==> src/rtl/fp_pkg.sv <==
// Shared types and constants for the sequential single-precision adder.
package fp_pkg;

    typedef struct packed {
        logic       sign;
        logic [7:0] exp;
        logic [22:0] mant;
    } float32_t;

    typedef enum logic [2:0] {
        StIdle,
        StSwap,
        StAlign,
        StAdd,
        StNorm,
        StOut
    } fp_state_t;

    localparam logic [7:0]  EXP_MAX = 8'hFF;
    localparam logic [31:0] QNAN    = 32'h7FC0_0000;
    localparam int unsigned MANT_W  = 24;

    // Exponent 0 is treated as zero, so the hidden bit is only set for exp != 0.
    function automatic logic [MANT_W-1:0] full_mant(float32_t f);
        return {(f.exp != 8'h00), f.mant};
    endfunction

endpackage

==> src/rtl/fp_add_seq_if.sv <==
// Operand/result handshake bundle for fp_add_seq.
interface fp_add_seq_if;
    logic        in_valid;
    logic        in_ready;
    logic [31:0] a;
    logic [31:0] b;
    logic        sub;
    logic        out_valid;
    logic        out_ready;
    logic [31:0] result;
    logic        overflow;
    logic        zero;
    logic        busy;

    // Producer/consumer side.
    modport master (
        output in_valid, a, b, sub, out_ready,
        input  in_ready, out_valid, result, overflow, zero, busy
    );

    // Adder side.
    modport slave (
        input  in_valid, a, b, sub, out_ready,
        output in_ready, out_valid, result, overflow, zero, busy
    );
endinterface

==> src/rtl/fp_align_shift.sv <==
// Combinational mantissa aligner: logical right shift, zero for shifts past the width.
module fp_align_shift
    import fp_pkg::*;
(
    input  logic [MANT_W-1:0] mant_i,
    input  logic [7:0]        shamt_i,
    output logic [MANT_W-1:0] mant_o
);

    // Truncating shift; shifted-out bits are dropped.
    always_comb begin
        mant_o = (shamt_i >= 8'(MANT_W)) ? '0 : (mant_i >> shamt_i);
    end

endmodule

==> src/rtl/fp_add_seq.sv <==
// Multi-cycle IEEE-754 single-precision add/sub: swap, align, add, iterative normalize.
module fp_add_seq
    import fp_pkg::*;
(
    input logic         clk,
    input logic         rst_n,
    fp_add_seq_if.slave bus
);

    fp_state_t   state_q, state_d;
    float32_t    op_a_q, op_a_d;
    float32_t    op_b_q, op_b_d;
    logic        sign_q, sign_d;
    logic        sign_men_q, sign_men_d;
    logic [7:0]  exp_q, exp_d;
    logic [7:0]  diff_q, diff_d;
    logic [23:0] mant_may_q, mant_may_d;
    logic [23:0] mant_men_q, mant_men_d;
    logic [24:0] sum_q, sum_d;
    logic [31:0] result_q, result_d;
    logic        overflow_q, overflow_d;
    logic        zero_q, zero_d;
    logic        out_valid_q, out_valid_d;
    logic [23:0] men_shifted;
    logic [7:0]  exp_inc;

    fp_align_shift u_align (
        .mant_i  (mant_men_q),
        .shamt_i (diff_q),
        .mant_o  (men_shifted)
    );

    assign exp_inc       = exp_q + 8'd1;
    assign bus.in_ready  = (state_q == StIdle);
    assign bus.busy      = (state_q != StIdle);
    assign bus.out_valid = out_valid_q;
    assign bus.result    = result_q;
    assign bus.overflow  = overflow_q;
    assign bus.zero      = zero_q;

    // Next-state and datapath sequencing, one phase per state.
    always_comb begin
        state_d     = state_q;
        op_a_d      = op_a_q;
        op_b_d      = op_b_q;
        sign_d      = sign_q;
        sign_men_d  = sign_men_q;
        exp_d       = exp_q;
        diff_d      = diff_q;
        mant_may_d  = mant_may_q;
        mant_men_d  = mant_men_q;
        sum_d       = sum_q;
        result_d    = result_q;
        overflow_d  = overflow_q;
        zero_d      = zero_q;
        out_valid_d = out_valid_q;

        unique case (state_q)
            StIdle: begin
                if (bus.in_valid) begin
                    op_a_d  = bus.a;
                    op_b_d  = {bus.b[31] ^ bus.sub, bus.b[30:0]};
                    state_d = StSwap;
                end
            end
            StSwap: begin
                if (op_a_q.exp == EXP_MAX || op_b_q.exp == EXP_MAX) begin
                    result_d    = QNAN;
                    overflow_d  = 1'b0;
                    zero_d      = 1'b0;
                    out_valid_d = 1'b1;
                    state_d     = StOut;
                end else begin
                    // Ties keep a as the larger operand.
                    if ({op_a_q.exp, op_a_q.mant} >= {op_b_q.exp, op_b_q.mant}) begin
                        sign_d     = op_a_q.sign;
                        sign_men_d = op_b_q.sign;
                        exp_d      = op_a_q.exp;
                        diff_d     = op_a_q.exp - op_b_q.exp;
                        mant_may_d = full_mant(op_a_q);
                        mant_men_d = full_mant(op_b_q);
                    end else begin
                        sign_d     = op_b_q.sign;
                        sign_men_d = op_a_q.sign;
                        exp_d      = op_b_q.exp;
                        diff_d     = op_b_q.exp - op_a_q.exp;
                        mant_may_d = full_mant(op_b_q);
                        mant_men_d = full_mant(op_a_q);
                    end
                    state_d = StAlign;
                end
            end
            StAlign: begin
                mant_men_d = men_shifted;
                state_d    = StAdd;
            end
            StAdd: begin
                // Larger magnitude minus smaller can never go negative.
                if (sign_q == sign_men_q) begin
                    sum_d = {1'b0, mant_may_q} + {1'b0, mant_men_q};
                end else begin
                    sum_d = {1'b0, mant_may_q} - {1'b0, mant_men_q};
                end
                if (sum_d == '0) begin
                    result_d    = '0;
                    overflow_d  = 1'b0;
                    zero_d      = 1'b1;
                    out_valid_d = 1'b1;
                    state_d     = StOut;
                end else begin
                    state_d = StNorm;
                end
            end
            StNorm: begin
                if (sum_q[24]) begin
                    zero_d      = 1'b0;
                    out_valid_d = 1'b1;
                    state_d     = StOut;
                    if (exp_inc == EXP_MAX) begin
                        result_d   = {sign_q, EXP_MAX, 23'd0};
                        overflow_d = 1'b1;
                    end else begin
                        result_d   = {sign_q, exp_inc, sum_q[23:1]};
                        overflow_d = 1'b0;
                    end
                end else if (sum_q[23]) begin
                    result_d    = {sign_q, exp_q, sum_q[22:0]};
                    overflow_d  = 1'b0;
                    zero_d      = 1'b0;
                    out_valid_d = 1'b1;
                    state_d     = StOut;
                end else if (exp_q <= 8'd1) begin
                    // Exponent would hit 0 while still unnormalized: flush to +0.
                    result_d    = '0;
                    overflow_d  = 1'b0;
                    zero_d      = 1'b1;
                    out_valid_d = 1'b1;
                    state_d     = StOut;
                end else begin
                    sum_d = {sum_q[23:0], 1'b0};
                    exp_d = exp_q - 8'd1;
                end
            end
            StOut: begin
                if (bus.out_ready) begin
                    out_valid_d = 1'b0;
                    state_d     = StIdle;
                end
            end
            default: state_d = StIdle;
        endcase
    end

    // State and datapath registers; reset abandons any operation in flight.
    always_ff @(posedge clk or negedge rst_n) begin
        if (!rst_n) begin
            state_q     <= StIdle;
            op_a_q      <= '0;
            op_b_q      <= '0;
            sign_q      <= 1'b0;
            sign_men_q  <= 1'b0;
            exp_q       <= '0;
            diff_q      <= '0;
            mant_may_q  <= '0;
            mant_men_q  <= '0;
            sum_q       <= '0;
            result_q    <= '0;
            overflow_q  <= 1'b0;
            zero_q      <= 1'b0;
            out_valid_q <= 1'b0;
        end else begin
            state_q     <= state_d;
            op_a_q      <= op_a_d;
            op_b_q      <= op_b_d;
            sign_q      <= sign_d;
            sign_men_q  <= sign_men_d;
            exp_q       <= exp_d;
            diff_q      <= diff_d;
            mant_may_q  <= mant_may_d;
            mant_men_q  <= mant_men_d;
            sum_q       <= sum_d;
            result_q    <= result_d;
            overflow_q  <= overflow_d;
            zero_q      <= zero_d;
            out_valid_q <= out_valid_d;
        end
    end

endmodule

==> src/flat_wrapper.sv <==
// flat-port wrapper written by rule: the top's interface ports become plain ports
module fp_add_seq_flat import fp_pkg::*;
  (clk, rst_n, bus_in_valid, bus_a, bus_b, bus_sub, bus_out_ready, bus_in_ready, bus_out_valid, bus_result, bus_overflow, bus_zero, bus_busy);
  fp_add_seq_if bus_i ();
  input logic clk;
  input logic rst_n;
  input wire logic [$bits(bus_i.in_valid)-1:0] bus_in_valid;
  input wire logic [$bits(bus_i.a)-1:0] bus_a;
  input wire logic [$bits(bus_i.b)-1:0] bus_b;
  input wire logic [$bits(bus_i.sub)-1:0] bus_sub;
  input wire logic [$bits(bus_i.out_ready)-1:0] bus_out_ready;
  output wire logic [$bits(bus_i.in_ready)-1:0] bus_in_ready;
  output wire logic [$bits(bus_i.out_valid)-1:0] bus_out_valid;
  output wire logic [$bits(bus_i.result)-1:0] bus_result;
  output wire logic [$bits(bus_i.overflow)-1:0] bus_overflow;
  output wire logic [$bits(bus_i.zero)-1:0] bus_zero;
  output wire logic [$bits(bus_i.busy)-1:0] bus_busy;
  assign bus_i.in_valid = bus_in_valid;
  assign bus_i.a = bus_a;
  assign bus_i.b = bus_b;
  assign bus_i.sub = bus_sub;
  assign bus_i.out_ready = bus_out_ready;
  assign bus_in_ready = bus_i.in_ready;
  assign bus_out_valid = bus_i.out_valid;
  assign bus_result = bus_i.result;
  assign bus_overflow = bus_i.overflow;
  assign bus_zero = bus_i.zero;
  assign bus_busy = bus_i.busy;
  fp_add_seq u_core (.clk(clk), .rst_n(rst_n), .bus(bus_i));
endmodule
==> config.mk <==
export PLATFORM = asap7
export DESIGN_NAME = fp_add_seq_flat
export DESIGN_NICKNAME = d
export VERILOG_FILES = /design/src/rtl/fp_pkg.sv /design/src/rtl/fp_add_seq_if.sv /design/src/rtl/fp_align_shift.sv /design/src/rtl/fp_add_seq.sv /design/src/flat_wrapper.sv
export SDC_FILE = /design/constraint.sdc
export NUM_CORES = 1
export LEC_CHECK = 0
export ABC_AREA = 1
export BUFFER_PORTS_ARGS = -buffer_cell BUFx2_ASAP7_75t_R
export CAP_MARGIN = 20
export CORE_ASPECT_RATIO = 2
export CORE_MARGIN = 3
export CORE_UTILIZATION = 31
export CORNER = BC
export DETAILED_ROUTE_END_ITERATION = 12
export HOLD_SLACK_MARGIN = 10.0
export PLACE_DENSITY_LB_ADDON = 0.08
export SLEW_MARGIN = 20
export SYNTH_ARGS = -nofsm -noshare
export SYNTH_HDL_FRONTEND = slang
export SYNTH_SLANG_ARGS = --single-unit
==> constraint.sdc <==
# times in ps, capacitances in fF
create_clock -name clk -period 770 [get_ports clk]
set_input_delay 115.5 -clock clk [delete_from_list [all_inputs] [get_ports clk]]
set_output_delay 115.5 -clock clk [all_outputs]
set_load 5 [all_outputs]
Yosys cells after proc, flatten, opt, wreduce, memory -nomap -nowiden --
Index checks and enable logic that the tools add are counted. Widths: inputs -> output; s select.
Word-level totals: bits in registers 193, latch bits 0, memory bits (writable) 0, ROM bits 0, input bits 69, output and inout bits 37, logic and storage cells 122, memories 0
Cells by class: add/sub/neg operators 6, multiply operators 0, divide/modulo/power cells 0, order comparisons 3, eq/ne operators 18, shift-type cells 1, mux-type cells 52, bitwise logic cells 2, reductions and logical operators 20
Operator list (count):
- $mux 32 | 5
- $mux 24 | 5
- $mux 25 | 4
- $pmux 32 s3 | 1
- $pmux 25 s2 | 1
- $mux 8 | 6
- $pmux 24 s2 | 1
- $ge 31x31->1 | 1
- $mux 31 | 1
- $add 24x24->25 | 1
- $logic_not 25->1 | 1
- $sub 24x24->25 | 1
- $eq 8x8->1 const B | 3
- $shr 24x8->24 | 1
- $mux 3 | 6
- $pmux 3 s6 | 1
- $mux 1 | 17
- $pmux 8 s2 | 1
- $reduce_bool 8->1 | 2
- $sub 8x8->8 | 2
- $ne 2x2->1 const B | 6
- $reduce_and 5->1 | 2
- $add 8x1->8 const B | 1
- $ge 8x5->1 const B | 1
- other kinds (20) | 31

Longest topological paths before layout --
Gate-level depths: netlist (run 1).
word-level depth 6, depth in mapped cells 24, depth with buffers taken out 22

By module --
A second synthesis (run 1) with hierarchy kept.
Second synthesis, totals: cells, all modules 2161, area total of the unflattened synthesis 260.763 um^2
By module, submodules not included:
- fp_add_seq | times used 1, cells an instance 1900, area an instance 231.443 um^2, seq. area each 73.162 um^2
- fp_align_shift | times used 1, cells an instance 261, area an instance 29.320 um^2, seq. area each 0.000 um^2

Least setup slack after synthesis (run 1) --
No wires, ideal clock.
path type reg2reg, start register u_core.mant_men_q[1], end register u_core.overflow_q, in the netlist u_core.bus.overflow, setup time 15.3 ps, arrival 408.2 ps, slack 346.6 ps, stages on the path, launching flop included 21, period minus slack after synthesis 423.4 ps, cells stage by stage DFFASRHQNx1 -> NAND2x2 -> NOR2x2 -> NAND2x2 -> NOR2x2 -> AOI21x1 -> XOR2x2 -> XOR2x2 -> NAND2x2 -> NOR2x1 -> NAND3x1 -> NOR2x1 -> NOR2x1 -> XOR2x2 -> NOR2x2 -> NAND2x1 -> NOR2x1 -> AOI21x1 -> NOR2x2 -> BUFx6f -> OAI21x1
Between the ends: longest elaborated chain between the ends 6
RTL lines:
- from (decl) | RTL line fp_add_seq.sv:18 | logic [23:0] mant_men_q, mant_men_d;
- from (signal assigned) | RTL line fp_add_seq.sv:180 | mant_men_q <= mant_men_d;
- $sub 24x24->25 or $add 24x24->25 (tied branches) | RTL line fp_add_seq.sv:102, fp_add_seq.sv:100
- $mux 25 * | RTL line fp_add_seq.sv:99 | if (sign_q == sign_men_q) begin
- $mux 25 * | RTL line fp_add_seq.sv:58 | unique case (state_q)
- $logic_not 25->1 * | RTL line fp_add_seq.sv:104 | if (sum_d == '0) begin
- $ne 2x1->1 (no line) *
- $reduce_and 4->1 (no line) *
- to (signal assigned) | RTL line fp_add_seq.sv:183 | overflow_q <= overflow_d;
- to (decl) | RTL line fp_add_seq.sv:21 | logic overflow_q, overflow_d;
Mark *: on every way between the ends. The rest lies on a longest branch, timed or not. The select of a mux whose other input is x is not followed. A chain may end at the register's enable or synchronous reset.

Final worst setup path (run 1) --
start register u_core.sign_q, end register u_core.result_q[13], in the netlist u_core.bus.result[13]
Between the ends: longest elaborated chain between the ends 6
RTL lines:
- from (decl) | RTL line fp_add_seq.sv:13 | logic sign_q, sign_d;
- from (signal assigned) | RTL line fp_add_seq.sv:175 | sign_q <= sign_d;
- $eq 1x1->1 | RTL line fp_add_seq.sv:99
- $mux 25 | RTL line fp_add_seq.sv:99
- $mux 25 | RTL line fp_add_seq.sv:58
- $logic_not 25->1 | RTL line fp_add_seq.sv:104
- $ne 2x1->1 (no line)
- $reduce_and 4->1 (no line)
- to (signal assigned) | RTL line fp_add_seq.sv:182 | result_q <= result_d;
- to (decl) | RTL line fp_add_seq.sv:20 | logic [31:0] result_q, result_d;
Every way passes these cells. The select of a mux whose other input is x is not followed.

==> qor.csv, run 1 <==
metric;value;unit
Setup crit start;u_core.sign_q$_DFFE_PN0P_;
Max Fclk;1.72;GHz
insertion delay to the later sink of the worst-skew pair;68;ps
commonest cells after routing, fill and taps aside;INVx1 (310), AO21x1 (226), NAND2x1 (210);
last weighted congestion value of the routability-driven placer;0.583;
first-pass GRT wire length;10300;µm
post-layout net count;2380;
total length of routed wires;7020;µm
Synth Area per Inst;0.119;µm²
CP arrival;628;ps
largest clock skew in the final design;8.55;ps
maximum fanout along the worst path;26;
post-cts repair resize count;0;
number of DRC violations after detailed-routing iteration 0;359;
Clk Tree Root Cell;BUFx8;
post-CTS clock slew at the launch and capture registers of the worst setup and hold paths;13;ps
unrepaired setup endpoints after global routing;false;
DRC;0;
pin count of the biggest net entering global routing;99;
All-Layer GR Usage;7.02;%
critical register-to-register path startpoint;u_core.sign_q$_DFFE_PN0P_;
count of nets left with antenna violations after detail routing;0;
hold crit path type;reg -> reg;
commonest non-fill, non-tap cell in the layout;INVx1;
mean number of vias per cell;6.98;
total number of vias;18300;
startpoint type of the worst setup path;flip-flop;
number of distinct standard cells referenced by the synthesized netlist;37;
cell with the biggest individual delay on the critical path;NOR2x2;
simple logic cell fraction of the synthesized area;28.7;%
buffer count from post-CTS setup fixing;0;
area growth from synthesis to layout;10.5;%
final setup violation count;0;
instance count of the mapped netlist;2093;
proportion of synthesized chip area in sequential cells;29.4;%
critical hold path startpoint;u_core.bus.result[8]$_DFFE_PN0P_;
number of buffers inserted by hold repair at cts;0;
cell family with the largest share of critical-path delay;simple AND/OR/NAND/NOR gates;
Synth warnings;1;
total negative slack for setup checks;0;ps
Die Area;1200;µm²
dpl hpwl;5930;µm
worst max-slew margin expressed relative to the limit;31.6;%
compound-gate portion of the synthesized area;30.3;%
Initial Utilization;31.4;%
chip width;26.0;µm
Placement Cell Area;267;µm²
total gr overflow;0;
# clock sinks;193;
total stage count of the critical path;19;
Port Buffers;105;
count of endpoints failing hold in the final timing report;0;
combinational family with the most area after synthesis;compound AO/OA/AOI/OAI gates;
final-report max-slew violation count;0;
Worst setup EP type;flip-flop;
xor/xnor share of the synthesized area;2.19;%
Worst-Margin Slew;219;ps
number of buffers between clock root and the deepest sink;2;
# IOs;106;
layout cell share with drive strength beyond 1;17.4;%
count of cells along the worst register-to-register path;19;
Syn Std Cell Area;249;µm²
mean routed wirelength per cell;2.68;µm
# Max-Cap Violations;0;
minimum clock period;580;ps
final worst path period share;75.4;%
post-synthesis adder-cell area fraction;0.451;%
Crit path buffers/inverters;2;
clock tree from TritonCTS;done;
vias in the first global route;17000;
required time of the worst setup path;817;ps
Core Region;793;µm²
Design Area, Final;275;µm²
H-tree depth reported by CTS;4;
die outline height;46.1;µm
Inserted Clock Buffers;17;
Filler cells;4194;
worst-path cell chain;XNOR2x2, AOI21x1, NAND2x1, AOI21x1, INVx2, NAND2x2, NOR2x2, NAND3x1, NAND2x1, AOI21x1, XOR2x2, INVx1, NAND2x1, NOR2x1, NAND2x1, NOR3x1, AOI21x1, NOR2x2, OAI21x1;
outcome;complete, no violations;
number of cells traversed by the worst hold path;1;
start-to-end type of the worst setup path;reg -> reg;
count of TritonRoute iterations in the first routing pass;4;
flip-flop and latch count after synthesis;193;
final antenna diode count;0;
delay of the slowest cell on the worst path;64;ps
number of rows created at floorplan;147;
[kinds of logic (layout without fill, tap and decap cells)]
| logic type | count (synthesis) | in the layout |
|---|---|---|
| fa+ha+maj | 8 | 8 |
| compound gates | 696 | 696 |
| other cells | 1 | 193 |
| flops | 193 | 193 |
| simple gates | 734 | 734 |
| buf+inv | 427 | 465 |
| xor+xnor | 34 | 34 |
[per-stage QoR]
stage / util, % / std cells / hold WS [ps] / setup WS, ps
after CTS: 34.6 / 2616 / 38.5 / 187
after floorplan: - / 2285 / 36.9 / 347
after global placement: 33.6 / 2582 / 38.0 / 207
after detailed placement: 33.7 / 2584 / 38.3 / 198
after global routing: 34.7 / 2617 / 39.5 / 168
final: 34.7 / 2617 / 38.0 / 190
[synthesized netlist by cell type]
cell | count | area, µm²
DFFASRHQNx1 | 193 | 73.2
OR4x1 | 2 | 0.204
NOR2x2 | 10 | 1.46
AND2x2 | 87 | 7.61
AOI211x1 | 2 | 0.350
OR3x1 | 2 | 0.175
MAJx2 | 7 | 0.919
NAND2x1 | 210 | 18.4
XOR2x2 | 26 | 4.17
OAI21x1 | 168 | 19.6
AND4x1 | 8 | 0.816
AND5x1 | 4 | 0.467
OA22x2 | 1 | 0.146
BUFx2 | 103 | 7.51
TIEHIx1 | 1 | 0.0437
AO221x1 | 23 | 3.35
AO21x1 | 226 | 19.8
BUFx3 | 5 | 0.437
INVx2 | 6 | 0.350
AOI221x1 | 1 | 0.204
OA21x2 | 86 | 8.78
OAI22x1 | 2 | 0.292
NAND3x1 | 57 | 9.14
AND3x1 | 132 | 11.5
AOI22x1 | 22 | 3.21
NOR2x1 | 183 | 16.0
NOR3x1 | 23 | 3.69
BUFx6f | 3 | 0.437
FAx1 | 1 | 0.204
OA211x2 | 9 | 1.05
AOI21x1 | 97 | 11.3
AO22x1 | 30 | 3.94
INVx1 | 310 | 13.6
NAND2x2 | 12 | 1.75
AO32x1 | 29 | 3.38
XNOR2x2 | 8 | 1.28
OR2x2 | 4 | 0.350
[final timing paths]
check | end | slack, ps
min in group asynchronous | u_core.op_b_q[7]$_DFFE_PN0P_ | 69
min reg2reg | u_core.bus.result[8]$_DFFE_PN0P_ | 38
max reg2reg | u_core.bus.result[13]$_DFFE_PN0P_ | 190
min | u_core.bus.result[8]$_DFFE_PN0P_ | 38
max in group asynchronous | u_core.mant_may_q[21]$_DFFE_PN0P_ | 564
max | u_core.bus.result[13]$_DFFE_PN0P_ | 190
[metal layers]
layer | routed length [µm] | vias to the layer above | track usage (%)
M1 | - | 7222 | -
M2 | 2310 | 10400 | 12.5
M3 | 4100 | 567 | 17.0
M4 | 419 | 77 | 2.05
M5 | 193 | 0 | 1.87
M6 | 0 | 0 | 0
M7 | 0 | - | 0
[sequential cells by signal, summed over array words and instances (netlist names)]
signal / flops
u_core.exp_q: 8
u_core.bus.out_valid: 1
u_core.op_a_q: 32
u_core.bus.overflow: 1
u_core.bus.result: 32
u_core.mant_men_q: 24
u_core.mant_may_q: 24
u_core.sign_men_q: 1
u_core.sum_q: 25
u_core.state_q: 3
u_core.diff_q: 8
u_core.sign_q: 1
u_core.bus.zero: 1
u_core.op_b_q: 32
[layout make-up]
class / instances / area (µm²) / share of cell area (%)
sequential: 193 / 73.2 / 26.6
tie: 193 / 8.44 / 3.07
multi-input combinational: 1472 / 154 / 55.8
tap: 294 / 8.57 / 3.12
clock inverter: 10 / 1.63 / 0.594
inverter: 316 / 13.9 / 5.06
clock buffer: 22 / 6.25 / 2.27
timing repair buffer: 117 / 9.55 / 3.47
Power of run 1 is not shown: default switching activity piles up to over one toggle a cycle in this logic, so the estimate is an artifact.
==> run 2: changes to the inputs <==
--- a/config.mk
+++ b/config.mk
@@ -5,7 +5,7 @@
 export SDC_FILE = /design/constraint.sdc
 export NUM_CORES = 1
 export LEC_CHECK = 0
-export ABC_AREA = 1
+export ABC_AREA = 0
 export BUFFER_PORTS_ARGS = -buffer_cell BUFx2_ASAP7_75t_R
 export CAP_MARGIN = 20
 export CORE_ASPECT_RATIO = 2
==> constraint.sdc (replaced) <==
# times in ps, capacitances in fF
create_clock -name clk -period 540 [get_ports clk]
set_input_delay 81 -clock clk [delete_from_list [all_inputs] [get_ports clk]]
set_output_delay 81 -clock clk [all_outputs]
set_load 5 [all_outputs]
==> run 2 against run 1 <==
  * Via count shrank 7.9%
  * Critical path depth fell by 3
  * Clock skew down 1.6 ps
  * Maximum frequency is 15% higher
  * Global-route usage is 0.50 points lower
  * Setup slack worse by 150 ps
  * Sequential cell count did not move
  * Synthesized cell count fell by 14%
  * Final cell count shrank 12%
  * Die area fell by 5.5%
  * First-iteration DRC count shrank 2.2%
  * Utilization is 0.17 points lower
  * Critical path type unchanged
  * Critical endpoint is now u_core.bus.result[2]$_DFFE_PN0P_
==> qor.csv, run 2 <==
metric;value;unit
total number of vias;16800;
Syn Std Cell Area;232;µm²
DRC;0;
insertion delay to the later sink of the worst-skew pair;65;ps
# IOs;106;
startpoint type of the worst setup path;flip-flop;
minimum clock period;505;ps
Worst setup EP type;flip-flop;
number of buffers between clock root and the deepest sink;2;
final worst path period share;93.5;%
maximum fanout along the worst path;33;
largest clock skew in the final design;6.90;ps
outcome;complete, no violations;
main flop type after synthesis;DFFASRHQNx1;
area leader, netlist;DFFASRHQNx1;
fraction of registers with async set/reset;100;%
required time of the worst setup path;596;ps
instance count of the mapped netlist;1804;
Port Buffers;105;
post-cts repair resize count;0;
mean routed wirelength per cell;2.70;µm
Inserted Clock Buffers;17;
number of DRC violations after detailed-routing iteration 0;351;
clock tree from TritonCTS;done;
post-layout net count;2078;
area growth from synthesis to layout;10.0;%
mean number of vias per cell;7.30;
All-Layer GR Usage;6.51;%
Synth warnings;1;
flip-flop and latch count after synthesis;193;
total negative slack for setup checks;0;ps
number of buffers inserted by hold repair at cts;0;
commonest cells after routing, fill and taps aside;AO21x1 (221), DFFASRHQNx1 (193), TIEHIx1 (193);
last weighted congestion value of the routability-driven placer;0.583;
final setup violation count;0;
total gr overflow;0;
first-pass GRT wire length;9220;µm
list of most frequent post-synthesis cells;AO21x1 (221), DFFASRHQNx1 (193), INVx1 (167);
proportion of synthesized chip area in sequential cells;31.5;%
Min Hold Slack;24.1;ps
Synth Area per Inst;0.129;µm²
Filler cells;3749;
buffer count from post-CTS setup fixing;0;
dominant cell by count in the synthesized netlist;AO21x1;
utilization after layout;34.5;%
pin count of the biggest net entering global routing;72;
layout cell share with drive strength beyond 1;30.8;%
worst max-slew margin expressed relative to the limit;27.0;%
total length of routed wires;6230;µm
worst slack, placed;39.5;ps
CP arrival;560;ps
final-report max-slew violation count;0;
unrepaired setup endpoints after global routing;false;
Worst-Margin Slew;234;ps
chip width;25.4;µm
Core Region;741;µm²
vias in the first global route;15700;
Worst Setup Slack, final;35.2;ps
slack of the worst reg-to-reg path;35;ps
commonest non-fill, non-tap cell in the layout;AO21x1;
number of rows created at floorplan;142;
Clk Tree Root Cell;BUFx8;
start-to-end type of the worst setup path;reg -> reg;
hold crit path type;in -> async;
dpl hpwl;5030;µm
# Max-Cap Violations;0;
H-tree depth reported by CTS;4;
post-CTS clock slew at the launch and capture registers of the worst setup and hold paths;14;ps
Max Fclk;1.98;GHz
# clock sinks;193;
count of nets left with antenna violations after detail routing;0;
count of endpoints failing hold in the final timing report;0;
die outline height;44.7;µm
final antenna diode count;0;
Area contributors post-synth;DFFASRHQNx1 (31%), AO21x1 (8.3%), XNOR2x2 (5.0%);
count of TritonRoute iterations in the first routing pass;4;
area share of the largest cell type after synthesis;31.5;%
Initial Utilization;31.4;%
number of distinct standard cells referenced by the synthesized netlist;53;
Die Area;1130;µm²
[run 2: final timing paths]
check,endpoint,cells after the start,from
max,u_core.bus.result[2]$_DFFE_PN0P_,16,u_core.sign_q$_DFFE_PN0P_
min,u_core.exp_q[3]$_DFFE_PN0P_,1,rst_n
max reg2reg,u_core.bus.result[2]$_DFFE_PN0P_,16,u_core.sign_q$_DFFE_PN0P_
min reg2reg,u_core.bus.result[19]$_DFFE_PN0P_,2,u_core.bus.result[19]$_DFFE_PN0P_
max in group asynchronous,u_core.op_a_q[2]$_DFFE_PN0P_,2,rst_n
min in group clk,u_core.op_a_q[23]$_DFFE_PN0P_,2,bus_a[23]
[run 2: layer usage]
| metal | share of wire, % | track usage, % | routed length (µm) |
|---|---|---|---|
| M7 | 0 | 0 | 0 |
| M4 | 6.2 | 1.90 | 383 |
| M6 | 0 | 0 | 0 |
| M5 | 2.2 | 1.66 | 138 |
| M3 | 57 | 15.5 | 3530 |
| M2 | 35 | 12.0 | 2170 |
[run 2: area by class of cell]
type | instances | area [µm²] | share of cell area [%]
Tap cell | 284 | 8.28 | 3.24
Timing Repair Buffer | 135 | 10.7 | 4.17
Sequential cell | 193 | 73.2 | 28.6
Inverter | 167 | 7.30 | 2.86
Tie cell | 193 | 8.44 | 3.30
Clock buffer | 19 | 5.55 | 2.17
Multi-Input combinational cell | 1301 | 141 | 55.1
Clock inverter | 11 | 1.39 | 0.541
[run 2: cells by family after synthesis]
group | count (synthesis) | synth area share (%)
AOI/OAI and AO/OA | 576 | 28.3
xor gates and xnor gates | 88 | 6.08
adders and majority gates | 32 | 1.84
buffers and inverters | 309 | 7.93
DFF | 193 | 31.5
other | 1 | 0.0188
and+or+nand+nor | 605 | 24.3
[run 2: metrics by stage]
step / instances / instance area (µm²)
floorplan: 1996 / 241
global placement: 2273 / 249
global route: 2303 / 256
finish: 2303 / 256
detailed placement: 2273 / 249
CTS: 2303 / 256
[run 2: worst max-delay path, stage by stage, from the launching register on]
cell and delay (ps):
DFFASRHQNx1 49, XNOR2x2 34, NOR2x1 11, XNOR2x2 27, FAx1 35, AND4x1 29
OR4x1 13, AO32x1 21, AO211x2 27, AO21x1 25, AO21x1 22, AND5x1 31
OR5x1 22, AND5x1 31, AND4x1 30, NOR2x2 39, AO22x2 32
Power of run 2 is left out for the same reason.
